**config.mk**
```make
export PLATFORM = asap7
export DESIGN_NAME = tsc_mc_cpu
export DESIGN_NICKNAME = d
export VERILOG_FILES = /design/src/rtl/tsc_mc_cpu.sv
export SDC_FILE = /design/constraint.sdc
export NUM_CORES = 1
export LEC_CHECK = 0
export BUFFER_PORTS_ARGS = -buffer_cell BUFx4_ASAP7_75t_R
export CORE_UTILIZATION = 30
export CORNER = BC
export CTS_CLUSTER_DIAMETER = 20
export CTS_CLUSTER_SIZE = 10
export DETAILED_ROUTE_END_ITERATION = 10
export PLACE_DENSITY_LB_ADDON = 0.1
export SYNTH_ARGS = -nofsm -noshare
export SYNTH_HDL_FRONTEND = slang
export SYNTH_SLANG_ARGS = --single-unit
```
**constraint.sdc**
```tcl
# times in ps, capacitances in fF
create_clock -name clk -period 480 [get_ports clk]
set_clock_uncertainty 5 [all_clocks]
set_input_delay 144 -clock clk [delete_from_list [all_inputs] [get_ports clk]]
set_output_delay 144 -clock clk [all_outputs]
set_load 2 [all_outputs]
```
**src/rtl/tsc_mc_cpu.sv**
```systemverilog
// Multi-cycle TSC core: fetch/decode/execute/writeback over a loadable instruction RAM.
// Optional macro TSC_ALU_EXT_EN adds R-type SUB/AND/ORR/NOT/TCP/SHL/SHR.
module tsc_mc_cpu #(
  parameter int          IMEM_AW  = 5,
  parameter logic [15:0] PC_RESET = 16'h0000
) (
  input  logic               clk,
  input  logic               reset_cpu,
  input  logic               cpu_enable,
  input  logic               wwd_enable,
  input  logic [1:0]         register_selection,
  input  logic               prog_we,
  input  logic [IMEM_AW-1:0] prog_addr,
  input  logic [15:0]        prog_data,
  output logic [15:0]        num_inst,
  output logic [15:0]        output_port,
  output logic [7:0]         PC_below8bit,
  output logic               halted
);

  typedef enum logic [2:0] {
    S_FETCH  = 3'd0,
    S_DECODE = 3'd1,
    S_EXEC   = 3'd2,
    S_WB     = 3'd3,
    S_HALT   = 3'd4
  } state_t;

  localparam logic [3:0] OP_BNE = 4'd0;
  localparam logic [3:0] OP_BEQ = 4'd1;
  localparam logic [3:0] OP_BGZ = 4'd2;
  localparam logic [3:0] OP_BLZ = 4'd3;
  localparam logic [3:0] OP_ADI = 4'd4;
  localparam logic [3:0] OP_ORI = 4'd5;
  localparam logic [3:0] OP_LHI = 4'd6;
  localparam logic [3:0] OP_JMP = 4'd9;
  localparam logic [3:0] OP_R   = 4'd15;

  localparam logic [5:0] F_ADD = 6'd0;
  localparam logic [5:0] F_SUB = 6'd1;
  localparam logic [5:0] F_AND = 6'd2;
  localparam logic [5:0] F_ORR = 6'd3;
  localparam logic [5:0] F_NOT = 6'd4;
  localparam logic [5:0] F_TCP = 6'd5;
  localparam logic [5:0] F_SHL = 6'd6;
  localparam logic [5:0] F_SHR = 6'd7;
  localparam logic [5:0] F_WWD = 6'd28;
  localparam logic [5:0] F_HLT = 6'd29;

  state_t      r_state;
  state_t      w_state_nx;

  logic [15:0] r_imem [0:(1<<IMEM_AW)-1];
  logic [15:0] r_regs [0:3];
  logic [15:0] r_pc;
  logic [15:0] r_ir;
  logic [15:0] r_a;
  logic [15:0] r_b;
  logic [15:0] r_wwd;
  logic [15:0] r_num_inst;
  logic        r_halted;

  // EXEC results held until the WB edge commits them
  logic [15:0] r_res;
  logic        r_we;
  logic [1:0]  r_waddr;
  logic [15:0] r_npc;
  logic        r_wwd_do;
  logic        r_hlt_do;

  logic [3:0]  w_op;
  logic [1:0]  w_rs;
  logic [1:0]  w_rt;
  logic [1:0]  w_rd;
  logic [5:0]  w_func;
  logic [15:0] w_sext;
  logic [15:0] w_pc_inc;
  logic [15:0] w_pc_br;
  logic [15:0] w_res;
  logic        w_we;
  logic [1:0]  w_waddr;
  logic [15:0] w_npc;
  logic        w_wwd;
  logic        w_hlt;

  assign w_op     = r_ir[15:12];
  assign w_rs     = r_ir[11:10];
  assign w_rt     = r_ir[9:8];
  assign w_rd     = r_ir[7:6];
  assign w_func   = r_ir[5:0];
  assign w_sext   = {{8{r_ir[7]}}, r_ir[7:0]};
  assign w_pc_inc = r_pc + 16'd1;
  assign w_pc_br  = r_pc + 16'd1 + w_sext;

  // State register
  always_ff @(posedge clk) begin
    if (reset_cpu) begin
      r_state <= S_FETCH;
    end else begin
      r_state <= w_state_nx;
    end
  end

  // Next-state logic; HALT is only left through reset
  always_comb begin
    w_state_nx = r_state;
    if (cpu_enable) begin
      case (r_state)
        S_FETCH:  w_state_nx = S_DECODE;
        S_DECODE: w_state_nx = S_EXEC;
        S_EXEC:   w_state_nx = S_WB;
        S_WB:     w_state_nx = r_hlt_do ? S_HALT : S_FETCH;
        S_HALT:   w_state_nx = S_HALT;
        default:  w_state_nx = S_FETCH;
      endcase
    end else begin
      w_state_nx = r_state;
    end
  end

  // Execute: ALU result, write target and next PC
  always_comb begin
    w_res   = 16'h0000;
    w_we    = 1'b0;
    w_waddr = 2'd0;
    w_npc   = w_pc_inc;
    w_wwd   = 1'b0;
    w_hlt   = 1'b0;
    case (w_op)
      OP_BNE: begin
        if (r_a != r_b) w_npc = w_pc_br;
        else            w_npc = w_pc_inc;
      end
      OP_BEQ: begin
        if (r_a == r_b) w_npc = w_pc_br;
        else            w_npc = w_pc_inc;
      end
      OP_BGZ: begin
        if ($signed(r_a) > $signed(16'sd0)) w_npc = w_pc_br;
        else                                w_npc = w_pc_inc;
      end
      OP_BLZ: begin
        if (r_a[15]) w_npc = w_pc_br;
        else         w_npc = w_pc_inc;
      end
      OP_ADI: begin w_res = r_a + w_sext;              w_we = 1'b1; w_waddr = w_rt; end
      OP_ORI: begin w_res = r_a | {8'h00, r_ir[7:0]};  w_we = 1'b1; w_waddr = w_rt; end
      OP_LHI: begin w_res = {r_ir[7:0], 8'h00};        w_we = 1'b1; w_waddr = w_rt; end
      OP_JMP: w_npc = {r_pc[15:12], r_ir[11:0]};
      OP_R: begin
        case (w_func)
          F_ADD: begin w_res = r_a + r_b; w_we = 1'b1; w_waddr = w_rd; end
`ifdef TSC_ALU_EXT_EN
          F_SUB: begin w_res = r_a - r_b;             w_we = 1'b1; w_waddr = w_rd; end
          F_AND: begin w_res = r_a & r_b;             w_we = 1'b1; w_waddr = w_rd; end
          F_ORR: begin w_res = r_a | r_b;             w_we = 1'b1; w_waddr = w_rd; end
          F_NOT: begin w_res = ~r_a;                  w_we = 1'b1; w_waddr = w_rd; end
          F_TCP: begin w_res = 16'd0 - r_a;           w_we = 1'b1; w_waddr = w_rd; end
          F_SHL: begin w_res = {r_a[14:0], 1'b0};     w_we = 1'b1; w_waddr = w_rd; end
          F_SHR: begin w_res = {r_a[15], r_a[15:1]};  w_we = 1'b1; w_waddr = w_rd; end
`else
          F_SUB, F_AND, F_ORR, F_NOT, F_TCP, F_SHL, F_SHR: w_npc = w_pc_inc;
`endif
          F_WWD: begin w_res = r_a; w_wwd = 1'b1; end
          // HLT parks the PC on itself
          F_HLT: begin w_hlt = 1'b1; w_npc = r_pc; end
          default: w_npc = w_pc_inc;
        endcase
      end
      default: w_npc = w_pc_inc;
    endcase
  end

  // Datapath and architectural state
  always_ff @(posedge clk) begin
    if (reset_cpu) begin
      r_pc       <= PC_RESET;
      r_ir       <= 16'h0000;
      r_a        <= 16'h0000;
      r_b        <= 16'h0000;
      r_wwd      <= 16'h0000;
      r_num_inst <= 16'h0000;
      r_halted   <= 1'b0;
      r_res      <= 16'h0000;
      r_we       <= 1'b0;
      r_waddr    <= 2'd0;
      r_npc      <= 16'h0000;
      r_wwd_do   <= 1'b0;
      r_hlt_do   <= 1'b0;
      for (int i = 0; i < 4; i++) r_regs[i] <= 16'h0000;
    end else if (cpu_enable) begin
      case (r_state)
        S_FETCH:  r_ir <= r_imem[r_pc[IMEM_AW-1:0]];
        S_DECODE: begin
          r_a <= r_regs[w_rs];
          r_b <= r_regs[w_rt];
        end
        S_EXEC: begin
          r_res    <= w_res;
          r_we     <= w_we;
          r_waddr  <= w_waddr;
          r_npc    <= w_npc;
          r_wwd_do <= w_wwd;
          r_hlt_do <= w_hlt;
        end
        S_WB: begin
          if (r_we)     r_regs[r_waddr] <= r_res;
          if (r_wwd_do) r_wwd <= r_res;
          if (r_hlt_do) r_halted <= 1'b1;
          r_pc       <= r_npc;
          r_num_inst <= r_num_inst + 16'd1;
        end
        S_HALT:  r_halted <= 1'b1;
        default: r_ir <= r_ir;
      endcase
    end
  end

  // Program load port, only while the core is stopped; contents survive reset
  always_ff @(posedge clk) begin
    if (!reset_cpu && prog_we && !cpu_enable) begin
      r_imem[prog_addr] <= prog_data;
    end
  end

  assign output_port  = wwd_enable ? r_wwd : r_regs[register_selection];
  assign num_inst     = r_num_inst;
  assign PC_below8bit = r_pc[7:0];
  assign halted       = r_halted;

endmodule
```
==> metrics, run 1 <==
H-Tree Level Count 3; Setup-failing EPs final 0; compound-cell area share of the yosys netlist 27.39%; Crit path largest cell delay 46 ps; Site Rows 154; Hold EP halted; WP data arrival 308 ps; M4 wire length 588 um; io pins 69; Main synth FF type DFFHQNx1; CP required 331 ps; FILL cells 8164; CP max stage cell INVx1; DRT iter0 DRCs 600; IO buf count 68; Vias 35800; total grt overflow 0; DP HPWL 9032 um; fmax 2186 MHz; Post-Place Setup Slack 24.89 ps; clk slew on worst S/H paths 10 ps; routed len/inst 3.234 um; cts repair resizes 0; Initial Util 30.08%; FF/Latch Area 203.3 um2; cells along the critical path BUFx4, INVx1, AO21x1, OA211x2, AOI21x1, BUFx4; first-pass detailed-route iteration total 4; worst r2r path cells 8; clock latency on the worst-skew pair 84 ps; core area 0.001731 mm2; crit-path max FO 26; Worst Setup SP register_selection[0]; Post-Place Cells 4344; post-synthesis simple-gate area fraction 22.98%; DP Area 519.0 um2; chip height 43.66 um; final core occ 31.54%; DR DRC count 0; Gate Count Post-Synth 4201; sequential area share after synthesis 39.03%; MaxCap Viol Count 0; adder-cell share of the synthesized area 0.8009%; WL M2 6440 um; multi-input logic area 276.9 um2; hold crit path type flop to flop; syn avg cell area 0.1239 um2; # hold bufs at CTS 0; vias in the first global route 31520; Final Wtd Congestion 0.5532; Root Buffer BUFx8; layout cell share with drive strength beyond 1 27.20%; Die X-Extent 43.66 um; final hold vios 0; relative slew slack 4.903%; Fin Setup TNS 0 ps; main combinational cell family by area after synthesis compound AO/OA/AOI/OAI gates; Leak 367.8 nW; r2r setup slk 93 ps; die area 0.001906 mm2; r2r endpoint r_ir[14]; r2r startpoint r_pc[0]; final max-slew violation count 0; global-route wire length before repair 20490 um; status finished clean; Finished Cell Area 546.0 um2; Setup crit end kind output port; RSZ-0062 raised after global routing no; cell mode on critical path BUFx4; Setup Crit Path Kind input pin to output port; xor/xnor share of the synthesized area 2.005%; Fin Hold WS 36.33 ps; gr usage total 8.821%; hold path startpoint halted; Post-CTS Setup Bufs 0; nets 4072; syn nets 4234; Area Overhead vs Synth 4.864%; Post-Route WL 14350 um; ANT cells 0; post-route insts no fill 4438; clock buffer depth 3; Clock Sinks 697; CTS tree done; Final Power 6.282 mW; pwr dens 11510 mW/mm2; Vias/cell 8.067; post-synth cell types 38; IR drop worst, VDD 3.901 mV; period utilization 95.30%; mapped cell area 520.7 um2; critical path launch point type input pin; largest net degree at the start of global routing 92; DRT antenna net count 0; Yosys reg bits 697; Tightest Pin Transition 304.3 ps; ys async rst share 0%; Hold Path Depth 1; Tmin final 457.4 ps; Num CTS Buffers 79; Setup WS post-layout 22.58 ps; synth warn 1; M3 wire length 7017 um
==> metal layers <==
layer	share of wire [%]	global-route usage (%)
M2	45	21.74
M3	49	18.23
M4	4.1	1.350
M5	2.1	1.413
M6	0	0
M7	0	0
==> flip-flops by register name, indices dropped and copies added (netlist names), 16 cells and up <==
signal    count
r_imem      512
r_regs       64
num_inst     16
r_a          16
r_b          16
r_ir         16
r_res        16
r_wwd        16
==> area by class of cell <==
| type | instances | share of cell area (%) |
|---|---|---|
| inverter | 267 | 2.152 |
| sequential | 697 | 37.24 |
| tap | 386 | 2.061 |
| timing repair buffer | 151 | 2.900 |
| multi-input combinational | 2843 | 50.71 |
| clock inverter | 5 | 0.3044 |
| clock buffer | 89 | 4.633 |
==> critical path: cells and delay by family <==
kind	cells	cell delay [ps]
buf+inv	3	97
compound gates	3	61
==> worst max path at each step <==
| stage | endpoint | slack [ps] | depth (start not counted) |
|---|---|---|---|
| floorplan | num_inst[15] | 56 | 10 |
| global placement | output_port[6] | 26 | 6 |
| detailed placement | output_port[6] | 25 | 6 |
| CTS | output_port[6] | 25 | 6 |
| global route | output_port[6] | 17 | 6 |
| finish | output_port[6] | 23 | 6 |
==> kinds of logic after synthesis <==
group | Yosys count
XOR/XNOR | 65
buffers and inverters | 661
adder cells (fa/ha/maj) | 29
AO/OA/AOI/OAI | 1393
flip-flops | 697
AND/OR/NAND/NOR | 1356
==> synth_stat cells (2+ instances only) <==
cell	instances	area, um2
OR4x1	17	1.735
OR3x1	192	16.80
OA22x2	5	0.7290
OAI22x1	18	2.624
OA21x2	184	18.78
AND5x1	3	0.3499
DFFHQNx1	697	203.2
AND4x1	23	2.347
OR2x2	54	4.724
AO22x1	5	0.6561
OR5x1	8	0.9331
OAI21x1	104	12.13
MAJx2	24	3.149
AND2x2	214	18.72
NAND2x1	299	26.16
AO21x1	697	60.97
AO221x1	10	1.458
OA221x2	2	0.4666
OA211x2	300	34.99
XOR2x2	17	2.726
BUFx6f	2	0.2916
BUFx2	392	28.58
XNOR2x2	47	7.538
AOI221x1	6	1.225
AOI211x1	18	3.149
INVx1	267	11.68
NOR2x1	477	41.73
AOI21x1	39	4.549
FAx1	5	1.021
AND3x1	67	5.861
==> placed cells by master (no fill, tap or decap), drive strengths merged <==
cell type | netlist | layout
AOI21 | 39 | 39
NAND3 | 1 | 1
AO222 | 1 | 1
AND2 | 214 | 214
OR4 | 17 | 17
OR5 | 8 | 8
AOI221 | 6 | 6
OA22 | 5 | 5
AOI211 | 18 | 18
OR2 | 54 | 54
BUF | 394 | 240
MAJ | 24 | 24
OA21 | 184 | 184
AO21 | 697 | 697
XOR2 | 17 | 17
AND3 | 67 | 67
XNOR2 | 48 | 48
AO32 | 1 | 1
CKINVDC | 0 | 3
OA31 | 1 | 1
OA221 | 2 | 2
OA211 | 300 | 300
AND4 | 23 | 23
OR3 | 192 | 192
NOR2 | 477 | 477
AO22 | 5 | 5
AO221 | 10 | 10
DFFHQN | 697 | 697
INV | 267 | 269
OAI21 | 104 | 104
AOI22 | 1 | 1
OAI22 | 18 | 18
AO211 | 1 | 1
FA | 5 | 5
NAND2 | 300 | 300
AND5 | 3 | 3
==> power by group <==
group          switching [mW]  internal [mW]  total (mW)
combinational           0.432          0.608        1.04
sequential              0.200           2.58        2.78
clock                   0.966           1.50        2.46
total                    1.60           4.68        6.28
Note: power is estimated with default switching activity, not from simulation.
==> inputs of run 2 (changes only) <==
--- a/config.mk
+++ b/config.mk
@@ -8,10 +8,12 @@
 export BUFFER_PORTS_ARGS = -buffer_cell BUFx4_ASAP7_75t_R
 export CORE_UTILIZATION = 30
 export CORNER = BC
+export CTS_BUF_LIST = BUFx4_ASAP7_75t_R
 export CTS_CLUSTER_DIAMETER = 20
 export CTS_CLUSTER_SIZE = 10
 export DETAILED_ROUTE_END_ITERATION = 10
 export PLACE_DENSITY_LB_ADDON = 0.1
+export SETUP_SLACK_MARGIN = 40.0
 export SYNTH_ARGS = -nofsm -noshare
 export SYNTH_HDL_FRONTEND = slang
 export SYNTH_SLANG_ARGS = --single-unit
==> run 2 against run 1 <==
  * Design area shrank 3.1%
  * Non-clock buffer count is 2 higher
  * Combinational power about the same
  * Highest routed layer unchanged
==> metrics, run 2 (synthesis gave the netlist of run 1 again) <==
period utilization 90.10%; Regs by FF count r_imem (512), r_regs (64); pwr dens 9413 mW/mm2; final max-slew violation count 0; hold path startpoint halted; Site Rows 154; most common cell after layout, fill and taps aside AO21x1; IR drop worst, VDD 1.902 mV; H-Tree Level Count 3; global-route wire length before repair 20500 um; Top reg by flops r_imem; Hold Path Depth 1; gr usage total 8.826%; fmax 2312 MHz; WP data arrival 283 ps; IO buf count 68; chip height 43.66 um; Setup Crit Path Kind input pin to output port; Leak 349.1 nW; DP Area 519.0 um2; DR DRC count 0; total grt overflow 0; hold crit path type flop to flop; Tightest Pin Transition 297.4 ps; Root Buffer BUFx4; Vias/cell 8.021; Tmin final 432.5 ps; most frequent cells in the layout 697 x AO21x1, 694 x DFFHQNx1, 477 x NOR2x1; clock latency on the worst-skew pair 88 ps; vias in the first global route 31480; Setup crit end kind output port; DP HPWL 9032 um; CP max stage cell OA211x2; Post-Place Cells 4344; critical path launch point type input pin; Setup-failing EPs final 0; r2r setup slk 102 ps; core area 0.001731 mm2; # hold bufs at CTS 0; clock buffer depth 3; Initial Util 30.08%; Finished Cell Area 528.9 um2; Post-Route WL 14380 um; post-route insts no fill 4440; ANT cells 0; worst r2r path cells 12; Crit path largest cell delay 26 ps; crit-path max FO 27; Final Wtd Congestion 0.5532; CTS tree done; status finished clean; Num CTS Buffers 79; Area Overhead vs Synth 1.588%; largest net degree at the start of global routing 92; clk slew on worst S/H paths 18 ps; die area 0.001906 mm2; cells along the critical path BUFx6f, BUFx12f, NAND2x1, OA211x2, INVx1, OA211x2, AOI21x1, BUFx4; crit-path leading delay family buffers and inverters; io pins 69; MaxCap Viol Count 0; Fin Setup TNS 0 ps; relative slew slack 7.052%; routed len/inst 3.239 um; Clock Sinks 697; r2r endpoint r_res[13]; Post-Place Setup Slack 24.89 ps; Setup WS post-layout 47.51 ps; max FFs per register 512; cell mode on critical path OA211x2; Vias 35620; DRT iter0 DRCs 642; RSZ-0062 raised after global routing no; Die X-Extent 43.66 um; DRT antenna net count 0; final core occ 30.55%; layout cell share with drive strength beyond 1 27.28%; first-pass detailed-route iteration total 4; Hold EP halted; nets 4074; CP required 331 ps; final hold vios 0; Buffers & Inverters on Critical Path 4; r2r startpoint r_ir[0]
-- run 2: changes by cell type in the layout (fill, tap and decap cells not counted), sizes merged --
cell,previous run,this run
INV,269,273
CKINVDC,3,0
BUF,240,241
-- run 2: timing repair --
action                                  CTS  global route
setup buffers                             0             1
gates cloned                              0             1
endpoints found under the setup margin   18             9
resized for setup                         7             2
endpoints found under the hold margin     0             0
-- run 2: cell type report --
cell class / count / area [um2]
clock buffer: 88 / 8.981
clock inverter: 6 / 0.4228
fill: 8233 / 1202
inverter: 267 / 11.82
multi-input combinational: 2843 / 276.9
sequential: 697 / 203.3
tap: 386 / 11.26
timing repair buffer: 153 / 16.26
-- run 2: metal layers --
| metal | global-route usage, % | up-vias | routed length, um |
|---|---|---|---|
| M3 | 18.18 | 1061 | 7022 |
| M5 | 1.411 | 0 | 307 |
| M2 | 21.81 | 20560 | 6446 |
| M4 | 1.366 | 196 | 602 |
| M1 | - | 13800 | - |
| M7 | 0 | - | 0 |
| M6 | 0 | 0 | 0 |
-- run 2: stage by stage --
| step | total power, mW | hold slack, ps |
|---|---|---|
| 2_1_floorplan | 3.757 | 30.37 |
| 3_3_place_gp | 3.871 | 37.45 |
| 3_5_place_dp | 3.870 | 36.57 |
| 4_1_cts | 5.020 | 36.93 |
| 5_1_grt | 5.151 | 38.38 |
| 6_report | 4.979 | 36.41 |
-- run 2: worst max-delay path by stage --
stage | from | endpoint | depth (start not counted)
floorplan | cpu_enable | num_inst[15] | 10
detailed placement | register_selection[0] | output_port[6] | 6
CTS | register_selection[0] | output_port[0] | 8
finish | register_selection[0] | output_port[7] | 8
global route | r_pc[1] | PC_below8bit[1] | 2
global placement | register_selection[0] | output_port[6] | 6
-- run 2: power breakdown --
group / internal, mW / leakage, nW / switching [mW]
combinational: 0.608 / 243 / 0.433
clock: 0.441 / 6.97 / 0.745
sequential: 2.55 / 99.0 / 0.199
